===== config.mk =====
export PLATFORM = asap7
export DESIGN_NAME = regfile_write_arbiter_flat
export DESIGN_NICKNAME = d
export VERILOG_FILES = /design/src/rtl/regfile_arb_pkg.sv /design/src/rtl/regfile_write_arbiter_if.sv /design/src/rtl/regfile_write_arbiter_rr_arb2.sv /design/src/rtl/regfile_write_arbiter.sv /design/src/flat_wrapper.sv
export SDC_FILE = /design/constraint.sdc
export NUM_CORES = 1
export LEC_CHECK = 0
export BUFFER_PORTS_ARGS = -buffer_cell BUFx3_ASAP7_75t_R
export CAP_MARGIN = 20
export CORE_UTILIZATION = 51
export CORNER = TC
export DETAILED_ROUTE_END_ITERATION = 10
export PLACE_DENSITY_LB_ADDON = 0.08
export SKIP_LAST_GASP = 1
export SLEW_MARGIN = 5
export SYNTH_ARGS = -nofsm -noshare
export SYNTH_HDL_FRONTEND = slang
export SYNTH_SLANG_ARGS = --single-unit

===== constraint.sdc =====
# times in ps, capacitances in fF
create_clock -name clk -period 300 [get_ports clk]
set_input_delay 45 -clock clk [delete_from_list [all_inputs] [get_ports clk]]
set_output_delay 45 -clock clk [all_outputs]
set_load 2 [all_outputs]

===== src/rtl/regfile_arb_pkg.sv =====
// Shared types and defaults for the register-file write arbiter.
// Imported by the interface, the round-robin grant block and the top.
package regfile_arb_pkg;

  typedef enum logic {
    INIT = 1'b0,
    RUN  = 1'b1
  } arb_state_t;

  localparam int DEF_ADDR_W   = 5;
  localparam int DEF_DATA_W   = 32;
  localparam int DEF_NUM_REGS = 32;
  localparam int REQ_COUNT    = 2;

endpackage


===== src/rtl/regfile_write_arbiter_if.sv =====
// Bundle of the two writeback request channels and the register-file write port.
// Valid/ready: a request transfers in any cycle where valid && ready; the requester holds
// addr/data stable while valid is high and not yet ready, and may drop valid to cancel.
interface regfile_write_arbiter_if
  import regfile_arb_pkg::*;
#(
  parameter int ADDR_W = DEF_ADDR_W,
  parameter int DATA_W = DEF_DATA_W
);

  logic              req0_valid;
  logic              req0_ready;
  logic [ADDR_W-1:0] req0_addr;
  logic [DATA_W-1:0] req0_data;

  logic              req1_valid;
  logic              req1_ready;
  logic [ADDR_W-1:0] req1_addr;
  logic [DATA_W-1:0] req1_data;

  logic              rf_write;
  logic [ADDR_W-1:0] rf_write_addr;
  logic [DATA_W-1:0] rf_write_data;
  logic              init_done;

  // Requester / observer side.
  modport master (
    output req0_valid, req0_addr, req0_data,
    output req1_valid, req1_addr, req1_data,
    input  req0_ready, req1_ready,
    input  rf_write, rf_write_addr, rf_write_data, init_done
  );

  // Arbiter side.
  modport slave (
    input  req0_valid, req0_addr, req0_data,
    input  req1_valid, req1_addr, req1_data,
    output req0_ready, req1_ready,
    output rf_write, rf_write_addr, rf_write_data, init_done
  );

endinterface


===== src/rtl/regfile_write_arbiter_rr_arb2.sv =====
// Combinational two-way round-robin grant: a lone valid always wins,
// and when both are valid the requester named by ptr wins.
module rr_arb2
  import regfile_arb_pkg::*;
(
  input  logic [REQ_COUNT-1:0] valid,
  input  logic                 ptr,
  output logic [REQ_COUNT-1:0] grant
);

  always_comb begin
    grant    = '0;
    grant[0] = valid[0] && (!valid[1] || !ptr);
    grant[1] = valid[1] && (!valid[0] ||  ptr);
  end

endmodule


===== src/rtl/regfile_write_arbiter.sv =====
// Owns the register file write port: zero-fills every register after reset or clear,
// then round-robins two writeback requesters onto a registered write port.
module regfile_write_arbiter
  import regfile_arb_pkg::*;
#(
  parameter int ADDR_W     = DEF_ADDR_W,
  parameter int DATA_W     = DEF_DATA_W,
  parameter int NUM_REGS   = DEF_NUM_REGS,
  parameter bit DISCARD_R0 = 1'b1
) (
  input  logic                    clk,
  input  logic                    reset,
  input  logic                    clear,
  regfile_write_arbiter_if.slave  bus,
  output arb_state_t              state_dbg
);

  localparam logic [ADDR_W-1:0] LAST_REG = ADDR_W'(NUM_REGS - 1);

  arb_state_t          state_q, state_d;
  logic [ADDR_W-1:0]   cnt_q, cnt_d;
  logic                ptr_q, ptr_d;
  logic                rf_write_q, rf_write_d;
  logic [ADDR_W-1:0]   addr_q, addr_d;
  logic [DATA_W-1:0]   data_q, data_d;

  logic [REQ_COUNT-1:0] valid;
  logic [REQ_COUNT-1:0] grant;
  logic [REQ_COUNT-1:0] ready;
  logic [REQ_COUNT-1:0] hs;
  logic [ADDR_W-1:0]    sel_addr;
  logic [DATA_W-1:0]    sel_data;

  assign valid = {bus.req1_valid, bus.req0_valid};

  rr_arb2 u_rr_arb2 (
    .valid (valid),
    .ptr   (ptr_q),
    .grant (grant)
  );

  // Grants only become readies in RUN, and a clear in RUN blocks the handshake.
  assign ready    = (state_q == RUN && !clear) ? grant : '0;
  assign hs       = ready & valid;
  assign sel_addr = hs[0] ? bus.req0_addr : bus.req1_addr;
  assign sel_data = hs[0] ? bus.req0_data : bus.req1_data;

  always_comb begin
    state_d    = state_q;
    cnt_d      = cnt_q;
    ptr_d      = ptr_q;
    rf_write_d = 1'b0;
    addr_d     = addr_q;
    data_d     = data_q;
    case (state_q)
      INIT: begin
        rf_write_d = 1'b1;
        addr_d     = cnt_q;
        data_d     = '0;
        cnt_d      = cnt_q + 1'b1;
        if (cnt_q == LAST_REG) begin
          state_d = RUN;
          cnt_d   = '0;
        end
      end
      RUN: begin
        if (clear) begin
          state_d = INIT;
          cnt_d   = '0;
        end else if (|hs) begin
          // After a req0 transfer req1 gets priority, and vice versa.
          ptr_d = hs[0];
          if (!(DISCARD_R0 && sel_addr == '0)) begin
            rf_write_d = 1'b1;
            addr_d     = sel_addr;
            data_d     = sel_data;
          end
        end
      end
      default: begin
        state_d = INIT;
        cnt_d   = '0;
      end
    endcase
  end

  always_ff @(posedge clk or posedge reset) begin
    if (reset) begin
      state_q    <= INIT;
      cnt_q      <= '0;
      ptr_q      <= 1'b0;
      rf_write_q <= 1'b0;
      addr_q     <= '0;
      data_q     <= '0;
    end else begin
      state_q    <= state_d;
      cnt_q      <= cnt_d;
      ptr_q      <= ptr_d;
      rf_write_q <= rf_write_d;
      addr_q     <= addr_d;
      data_q     <= data_d;
    end
  end

  assign bus.req0_ready    = ready[0];
  assign bus.req1_ready    = ready[1];
  assign bus.rf_write      = rf_write_q;
  assign bus.rf_write_addr = addr_q;
  assign bus.rf_write_data = data_q;
  assign bus.init_done     = (state_q == RUN);
  assign state_dbg         = state_q;

endmodule


===== src/flat_wrapper.sv =====
// flat-port wrapper written by rule: the top's interface ports become plain ports
module regfile_write_arbiter_flat import regfile_arb_pkg::*;
#(
  parameter int ADDR_W     = DEF_ADDR_W,
  parameter int DATA_W     = DEF_DATA_W,
  parameter int NUM_REGS   = DEF_NUM_REGS,
  parameter bit DISCARD_R0 = 1'b1
)
  (clk, reset, clear, state_dbg, bus_req0_valid, bus_req0_addr, bus_req0_data, bus_req1_valid, bus_req1_addr, bus_req1_data, bus_req0_ready, bus_req1_ready, bus_rf_write, bus_rf_write_addr, bus_rf_write_data, bus_init_done);
  regfile_write_arbiter_if #(.ADDR_W(ADDR_W), .DATA_W(DATA_W)) bus_i ();
  input  logic clk;
  input  logic reset;
  input  logic clear;
  output arb_state_t state_dbg;
  input wire logic [$bits(bus_i.req0_valid)-1:0] bus_req0_valid;
  input wire logic [$bits(bus_i.req0_addr)-1:0] bus_req0_addr;
  input wire logic [$bits(bus_i.req0_data)-1:0] bus_req0_data;
  input wire logic [$bits(bus_i.req1_valid)-1:0] bus_req1_valid;
  input wire logic [$bits(bus_i.req1_addr)-1:0] bus_req1_addr;
  input wire logic [$bits(bus_i.req1_data)-1:0] bus_req1_data;
  output wire logic [$bits(bus_i.req0_ready)-1:0] bus_req0_ready;
  output wire logic [$bits(bus_i.req1_ready)-1:0] bus_req1_ready;
  output wire logic [$bits(bus_i.rf_write)-1:0] bus_rf_write;
  output wire logic [$bits(bus_i.rf_write_addr)-1:0] bus_rf_write_addr;
  output wire logic [$bits(bus_i.rf_write_data)-1:0] bus_rf_write_data;
  output wire logic [$bits(bus_i.init_done)-1:0] bus_init_done;
  assign bus_i.req0_valid = bus_req0_valid;
  assign bus_i.req0_addr = bus_req0_addr;
  assign bus_i.req0_data = bus_req0_data;
  assign bus_i.req1_valid = bus_req1_valid;
  assign bus_i.req1_addr = bus_req1_addr;
  assign bus_i.req1_data = bus_req1_data;
  assign bus_req0_ready = bus_i.req0_ready;
  assign bus_req1_ready = bus_i.req1_ready;
  assign bus_rf_write = bus_i.rf_write;
  assign bus_rf_write_addr = bus_i.rf_write_addr;
  assign bus_rf_write_data = bus_i.rf_write_data;
  assign bus_init_done = bus_i.init_done;
  regfile_write_arbiter #(.ADDR_W(ADDR_W), .DATA_W(DATA_W), .NUM_REGS(NUM_REGS), .DISCARD_R0(DISCARD_R0)) u_core (.clk(clk), .reset(reset), .clear(clear), .bus(bus_i), .state_dbg(state_dbg));
endmodule

==> impl_results.md, run 1 <==
- Status: completed
- Hold crit path type: input pin to register
- Vias: 3262
- Total Wirelength: 934 um
- Least-Margin Pin Slew: 198.6 ps
- Worst vdd ir: 0.003266 V
- H-tree depth: 2
- # DRC: 0
- Avg Cell Area, Syn: 0.1507 um2
- First-pass iteration count of the detailed router: 4
- Pleak: 48.42 nW
- Synthesized area: 40.23 um2
- Final period utilization: 97.72%
- Die Footprint: 118.4 um2
- Vias in the first global route: 3268
- Maximum clock rate: 3411 MHz
- Setup violations, final: 0
- Share of the synthesized area in the top cell type: 42.41%
- Tot GR Track Use: 9.867%
- Util after Layout: 72.34%
- DP HPWL: 702.2 um
- Post-synthesis sequential area ratio: 42.41%
- # diodes: 0
- Root Driver: BUFx2
- Final Slew Violations: 0
- Avg WL per Cell: 1.895 um
- Max-cap viol count: 0
- CP Data Required Time: 255 ps
- Ports: 121
- Largest net degree at the start of global routing: 46
- Worst Reg-to-Reg Cells: 8
- Fin area: 55.01 um2
- Most numerous cell in the Yosys netlist: INVx1
- RSZ-0062 raised after global routing: yes
- Die width: 10.88 um
- Post-DP Area: 53.48 um2
- R2r setup slk: 9 ps
- DR WL M4: 97 um
- Core ar.: 76.05 um2
- Global route overflow: 0
- Post-synthesis async set-or-reset flop share: 100.0%
- Worst Hold Path Cells: 3
- Mapped Cells: 267
- Clock Tree Buf Depth: 2
- CTS tree: done
- WL M2: 321 um
- CTS clk-pin slew, worst paths: 41 ps
- Ys flop type: DFFASRHQNx1
- Clock latency on the worst-skew pair: 56 ps
- Vias/cell: 6.617
- Die span in y: 10.88 um
- Slew Limit Headroom: 37.95%
- Clock sinks: 45
- Final Hold Vio Count: 0
- Worst clock skew: 5.738 ps
- Port buffer count: 120
- Total power: 637.8 uW
- Global-route wire length before repair: 1536 um
- Dpl cells: 480
- Initial Utilization: 52.89%
- Pwr dens: 11590 nW/um2
- Yosys warns: 1
- Highest routed layer: M5
- Synth-to-Final Area Change: 36.75%
- Share of cells above drive strength 1: 37.30%
- Detail Route Antenna Nets: 0
- 1st-iter DRT viols: 52
- WS Path Type: register to primary output
- CP Data Arrival Time: 248 ps
- Post-synthesis register bit count: 45
- Minimum clock period: 293.2 ps
- WL M3: 448 um
- Nets: 508
- Synth unique cells: 30
- Crit-path max FO: 14
- Startpoint types: register
- CP endpoint kind: primary output
- Synth area leaders: DFFASRHQNx1 42%, AOI211x1 14%, AOI22x1 12%
- Non-Filler Instances: 493
- Yosys top cell by area: DFFASRHQNx1
- Cts bufs inserted: 5
- Top post-synthesis cells by count: 46 x INVx1, 45 x DFFASRHQNx1, 34 x AND3x1
- Rows: 32
- GPL Wtd Cong: 0.5263
-- registers in the layout, indices dropped and copies added (netlist names) --
signal / flops
u_core.bus.rf_write_data: 32
u_core.bus.rf_write_addr: 5
u_core.cnt_q: 5
u_core.bus.init_done: 1
u_core.bus.rf_write: 1
u_core.ptr_q: 1
-- layout make-up --
cell class | count | area (um2)
Fill cell | 426 | 21.04
Multi-Input combinational cell | 148 | 18.69
Sequential cell | 45 | 17.06
Timing Repair Buffer | 137 | 12.66
Inverter | 47 | 2.143
Tie cell | 45 | 1.968
Tap cell | 64 | 1.866
Clock buffer | 6 | 0.5395
Clock inverter | 1 | 0.08748
-- power by group --
part           switching, mW  internal [mW]
Sequential            0.0390          0.206
Combinational          0.149          0.158
Clock                 0.0563         0.0299
-- path summary, 6_finish.rpt --
| kind | start | to |
|---|---|---|
| worst max-delay path | u_core.bus.init_done | bus_req1_ready |
| worst min-delay path | bus_req0_data[5] | u_core.bus.rf_write_data[5] |
| worst max register to register | u_core.bus.init_done | u_core.bus.rf_write_addr[1] |
| worst min register to register | u_core.bus.rf_write_data[31] | u_core.bus.rf_write_data[31] |
| max in group asynchronous | reset | u_core.bus.rf_write_data[10] |
| min in group asynchronous | reset | u_core.bus.rf_write_data[29] |
-- per-layer routing --
| metal | vias up | global-route usage, % |
|---|---|---|
| M7 | - | 0 |
| M6 | 0 | 0 |
| M5 | 0 | 4.583 |
| M4 | 74 | 3.811 |
| M3 | 235 | 19.14 |
| M2 | 1741 | 21.04 |
| M1 | 1212 | - |
-- kinds of logic after synthesis --
group | share of synthesized area, %
AOI/OAI and AO/OA | 33.31
buffers and inverters | 11.16
and+or+nand+nor | 13.01
DFF | 42.41
other | 0.1087
-- stage by stage --
stage / worst slack, ps / TNS (ps) / hold slack [ps]
floorplan: 17.74 / 0 / 54.27
global placement: 19.10 / 0 / 56.96
CTS: -10.90 / -10.90 / 5.842
finish: 6.845 / 0 / 7.740
global route: -3.238 / -7.573 / 4.907
detailed placement: 16.03 / 0 / 57.19
-- what timing repair did --
| item | CTS | global route |
|---|---|---|
| hold buffers | 0 | 0 |
| endpoints found under the hold margin | 0 | 0 |
| setup buffers | 0 | 5 |
| setup endpoints to repair | 3 | 19 |
| pin swaps | 0 | 1 |
| cloned | 1 | 0 |
| gates resized for setup | 4 | 4 |
-- cell usage in the layout, fill, tap and decap left out, drive strengths merged --
cell type    n
AOI22       32
AO31         1
AO22         4
NAND2        9
OAI21        4
NOR2         2
AO32         1
TIEHI       45
AND2         3
INV         48
AOI21        1
OA21         1
OR4          1
DFFASRHQN   45
AO211        1
OA211        1
OR3          1
AOI211      32
AO21        14
OR5          2
BUF        143
OR2          3
NAND3        1
AND3        34
-- critical path: stages (launching register included) --
cell         delay (ps)
DFFASRHQNx1          66
BUFx3                22
BUFx6f               25
NOR2x2               15
OA211x2              41
BUFx3                22
Note: power is estimated with default switching activity, not from simulation.
==> inputs of run 2 (changes only) <==
==> constraint.sdc (replaced) <==
# times in ps, capacitances in fF
create_clock -name clk -period 300 [get_ports clk]
set_input_delay 45 -clock clk [delete_from_list [all_inputs] [get_ports clk]]
set_output_delay 45 -clock clk [all_outputs]
set_load 1 [all_outputs]
==> run 2 against run 1 <==
  * Hold slack improved by 1.9 ps
  * Sequential share of layout area is 0.13 points higher
  * Non-clock buffer count is 1 lower
  * Via count about the same
  * Die area unchanged
  * Clock skew is 0.74 ps lower
  * Register-to-register slack about the same
  * Power fell by 2.8%
  * Maximum frequency is 0.56% higher
  * Critical path depth decreased by 1
==> impl_results.md, run 2 (synthesis results as in run 1) <==
- Status: completed
- Seq pwr share: 39.7%
- Cts bufs inserted: 5
- Die width: 10.88 um
- Int Power: 392.8 uW
- Tot GR Track Use: 9.683%
- Total Negative Setup Slacks: 0 ps
- WL M3: 441 um
- CTS clk-pin slew, worst paths: 38 ps
- Hold crit path type: input pin to register
- Pwr dens: 11320 nW/um2
- Avg WL per Cell: 1.890 um
- Synth-to-Final Area Change: 36.17%
- Clock sinks: 45
- Initial Utilization: 52.89%
- Slew Limit Headroom: 36.04%
- H-tree depth: 2
- Worst Hold Path Cells: 3
- Minimum clock period: 291.5 ps
- CP endpoint kind: primary output
- Sw power: 227.2 uW
- Setup violations, final: 0
- Maximum clock rate: 3430 MHz
- Detail Route Antenna Nets: 0
- Share of cells above drive strength 1: 36.92%
- Core ar.: 76.05 um2
- Pleak: 47.91 nW
- # DRC: 0
- Port buffer count: 120
- Die span in y: 10.88 um
- WL M2: 335 um
- Root Driver: BUFx2
- Worst vdd ir: 0.003724 V
- Die Footprint: 118.4 um2
- Global-route wire length before repair: 1524 um
- Clk network pwr share: 13.7%
- Least-Margin Pin Slew: 204.7 ps
- Final Slew Violations: 0
- 1st-iter DRT viols: 87
- GPL Wtd Cong: 0.5279
- Max-cap viol count: 0
- M4 Usage GRT: 3.444%
- Nets: 507
- GR Util M3: 18.42%
- CP Data Required Time: 255 ps
- RSZ-0062 raised after global routing: yes
- Clock Tree Buf Depth: 2
- Rows: 32
- Net Sw Frac: 36.65%
- Final period utilization: 97.18%
- Gate power share: 46.7%
- Most frequent cells in the layout: 128 x BUFx3, 45 x DFFASRHQNx1, 45 x TIEHIx1, 44 x INVx1, 34 x AND3x1
- Clock latency on the worst-skew pair: 54 ps
- Vias in the first global route: 3200
- CP Data Arrival Time: 247 ps
- Largest net degree at the start of global routing: 46
- Non-Filler Instances: 492
- Global route overflow: 0
- Vias/cell: 6.636
- CTS tree: done
- # diodes: 0
- WS Path Type: register to primary output
- Largest register FFs: 32
- Worst Reg-to-Reg Cells: 8
- DP HPWL: 715.5 um
- M2 usage: 21.68%
- Dpl cells: 481
- Commonest non-fill, non-tap cell in the layout: BUFx3
- Ports: 121
- Busiest layer in global routing: M2
- First-pass iteration count of the detailed router: 3
- DR WL M4: 88 um
- Vias: 3265
- Final Hold Vio Count: 0
- Worst clock skew: 4.998 ps
- Startpoint types: register
- Crit-path max FO: 14
- Total Wirelength: 930 um
## run 2: power by group through the flow
| stage | logic, mW | clock network (mW) | registers (mW) |
|---|---|---|---|
| after detailed placement | 0.284 | 0 | 0.251 |
| after global placement | 0.282 | 0 | 0.250 |
| after global routing | 0.305 | 0.0910 | 0.249 |
| final | 0.289 | 0.0848 | 0.246 |
| after floorplan | 0.192 | 0 | 0.242 |
| after CTS | 0.286 | 0.0852 | 0.246 |
## run 2: cell type report
cell class / instances / area [um2]
fillers: 429 / 21.27
multi-input cells: 148 / 18.63
flip-flops and latches: 45 / 17.06
repair buffers: 136 / 12.51
inverters: 47 / 2.129
tie cells: 45 / 1.968
well taps: 64 / 1.866
clock buffers: 7 / 0.6124
## run 2: critical path: stages, from the launching register on
cell and delay, ps:
DFFASRHQNx1 66, BUFx3 38, NOR2x1 23, OA211x2 44, BUFx3 20
## run 2: through the flow
stage / setup WS [ps] / hold WS [ps] / cell area (um2) / power (mW) / util, %
3_3_place_gp: 18.68 / 56.96 / 53.57 / 0.5319 / 70.44
3_5_place_dp: 16.25 / 57.23 / 53.57 / 0.5354 / 70.44
6_report: 8.474 / 9.650 / 54.78 / 0.6201 / 72.03
2_1_floorplan: 17.74 / 54.27 / 42.15 / 0.4335 / -
5_1_grt: -0.8801 / 7.529 / 54.78 / 0.6451 / 72.03
4_1_cts: -9.113 / 8.976 / 54.31 / 0.6173 / 71.41
## run 2: timing repair
| action | 4_1_cts | 5_1_grt |
|---|---|---|
| hold buffers | 0 | 0 |
| setup buffers | 0 | 4 |
| endpoints found under the setup margin | 3 | 3 |
| gates resized for setup | 3 | 4 |
| gates cloned | 0 | 0 |
| pin swaps | 0 | 1 |
## run 2: path summary, 6_finish.rpt
kind | to | slack [ps] | from
min in group asynchronous | u_core.bus.rf_write_data[25] | 28 | reset
hold reg to reg | u_core.bus.rf_write_data[20] | 55 | u_core.bus.rf_write_data[20]
setup / recovery | bus_req1_ready | 8 | u_core.bus.init_done
setup reg to reg | u_core.bus.rf_write_data[13] | 10 | u_core.bus.init_done
hold / removal | u_core.bus.rf_write_data[31] | 10 | bus_req0_data[31]
max in group asynchronous | u_core.bus.rf_write_data[10] | 227 | reset
## run 2: layer usage
metal  part of all wire (%)  vias to the layer above
M7                        0                        -
M6                        0                        0
M5                      6.9                        0
M4                      9.5                       70
M3                       47                      221
M2                       36                     1764
M1                        -                     1210
==> inputs of run 3 (changes only) <==
--- a/config.mk
+++ b/config.mk
@@ -7,6 +7,7 @@
 export LEC_CHECK = 0
 export BUFFER_PORTS_ARGS = -buffer_cell BUFx3_ASAP7_75t_R
 export CAP_MARGIN = 20
+export CORE_ASPECT_RATIO = 1.2
 export CORE_UTILIZATION = 51
 export CORNER = TC
 export DETAILED_ROUTE_END_ITERATION = 10
==> run 3 against run 2 <==
  * Worst setup slack improved by 1.7 ps
  * Register-to-register slack improved by 3 ps
  * Non-clock buffer count rose by 7
  * Maximum frequency rose by 0.59%
  * Sequential cell count did not move
  * Clock-buffer cell count did not move
  * Sequential power barely moved
  * Combinational power barely moved
  * Critical path type unchanged
  * Critical endpoint unchanged
  * Highest routed layer unchanged
==> impl_results.md, run 3 (synthesis results as in run 1) <==
- Commonest non-fill, non-tap cell in the layout: BUFx3
- Pleak: 49.34 nW
- Minimum clock period: 289.8 ps
- Die span in y: 11.73 um
- Worst Hold Path Cells: 3
- Pwr dens: 11170 nW/um2
- Int Power: 393.5 uW
- Nets: 514
- Synth-to-Final Area Change: 38.20%
- Final period utilization: 96.61%
- Largest register FFs: 32
- Die Footprint: 118.5 um2
- Worst clock skew: 5.477 ps
- WS Path Type: register to primary output
- Clock Tree Buf Depth: 2
- Largest net degree at the start of global routing: 46
- Clk network pwr share: 14.5%
- Busiest layer in global routing: M2
- Max stage delay on crit path: 66 ps
- Clock latency on the worst-skew pair: 56 ps
- Least-Margin Pin Slew: 198.0 ps
- Tot GR Track Use: 9.925%
- # DRC: 0
- GR Util M3: 20.06%
- GPL Wtd Cong: 0.5318
- Crit path top cell by count: BUFx3
- CTS tree: done
- RSZ-0062 raised after global routing: no
- Initial Utilization: 52.90%
- Global-route wire length before repair: 1523 um
- CTS clk-pin slew, worst paths: 43 ps
- Final WS setup: 10.17 ps
- Hold_ws: 7.256 ps
- CP Data Arrival Time: 245 ps
- Root Driver: BUFx2
- Setup violations, final: 0
- M4 Usage GRT: 3.326%
- DP HPWL: 722.4 um
- Vias in the first global route: 3253
- Crit-path max FO: 14
- Max-cap viol count: 0
- CP cell instances: BUFx3 > NOR2x1 > OA211x2 > BUFx3
- CP max-delay cell: DFFASRHQNx1
- Pre-CTS setup slack: 11.91 ps
- Final Hold Vio Count: 0
- 1st-iter DRT viols: 50
- Global route overflow: 0
- Vias: 3315
- First-pass iteration count of the detailed router: 4
- Worst vdd ir: 0.002966 V
- Worst Reg-to-Reg Cells: 7
- M2 usage: 20.62%
- Startpoint types: register
- Status: completed
- Detail Route Antenna Nets: 0
- Gate power share: 46.1%
- Clock sinks: 45
- Total Negative Setup Slacks: 0 ps
- H-tree depth: 2
- Most frequent cells in the layout: 134 x BUFx3, 45 x INVx1, 45 x DFFASRHQNx1, 45 x TIEHIx1, 34 x AND3x1
- Port buffer count: 120
- Total power: 621.1 uW
- Share of cells above drive strength 1: 37.84%
- Avg WL per Cell: 1.874 um
- R2r setup slk: 14 ps
- Total Wirelength: 948 um
- Hold crit path type: input pin to register
- Maximum clock rate: 3450 MHz
- Final Slew Violations: 0
- CP Data Required Time: 255 ps
- Seq pwr share: 39.3%
- Ports: 121
- Slew Limit Headroom: 38.13%
- Vias/cell: 6.551
- Die width: 10.11 um
- CP endpoint kind: primary output
- Cts bufs inserted: 5
- # diodes: 0
- Net Sw Frac: 36.63%
- Rows: 35
- Sw power: 227.5 uW
- Core ar.: 76.03 um2
run 3: worst max-delay path, delay by kind of cell, from the launching register on:
family	cells	cell delay, ps
AOI/OAI and AO/OA	1	43
buffers and inverters	2	58
DFF	1	66
and+or+nand+nor	1	21
run 3: timing repair:
action,CTS,global route
hold buffers,0,0
setup endpoints to repair,1,2
pin swaps,0,2
resized for setup,6,1
gates cloned,1,0
setup buffers,0,6
run 3: routing by layer:
metal | routed length, um | vias up | share of wire, %
M1 | - | 1225 | -
M2 | 300 | 1764 | 32
M3 | 462 | 246 | 49
M4 | 110 | 80 | 12
M5 | 75 | 0 | 7.9
M6 | 0 | 0 | 0
M7 | 0 | - | 0
run 3: through the flow:
stage	std cells	utilization (%)	area (um2)
2_1_floorplan	311	-	42.15
6_report	506	73.12	55.59
3_5_place_dp	491	71.14	54.09
3_3_place_gp	491	71.14	54.09
4_1_cts	500	72.41	55.05
5_1_grt	506	73.12	55.59
run 3: power by group through the flow:
stage          Combinational [mW]  Clock, mW  Sequential (mW)
2_1_floorplan               0.192          0            0.242
3_3_place_gp                0.283          0            0.249
3_5_place_dp                0.285          0            0.250
4_1_cts                     0.287     0.0901            0.245
5_1_grt                     0.303     0.0951            0.248
6_report                    0.287     0.0901            0.244
run 3: area by class of cell:
| cell class | count | area [um2] |
|---|---|---|
| clock inverters | 1 | 0.07290 |
| flip-flops and latches | 45 | 17.06 |
| multi-input cells | 148 | 18.63 |
| inverters | 47 | 2.100 |
| well taps | 70 | 2.041 |
| tie cells | 45 | 1.968 |
| clock buffers | 7 | 0.6124 |
| repair buffers | 143 | 13.11 |
| fillers | 423 | 20.44 |
run 3: path summary, 6_finish.rpt:
kind,endpoint,start
setup / recovery,bus_req1_ready,u_core.bus.init_done
hold / removal,u_core.bus.rf_write_data[13],bus_req0_data[13]
setup reg to reg,u_core.bus.rf_write_data[8],u_core.bus.init_done
hold reg to reg,u_core.bus.rf_write_data[31],u_core.bus.rf_write_data[31]
max in group asynchronous,u_core.bus.rf_write_data[20],reset
min in group asynchronous,u_core.bus.rf_write_data[27],reset
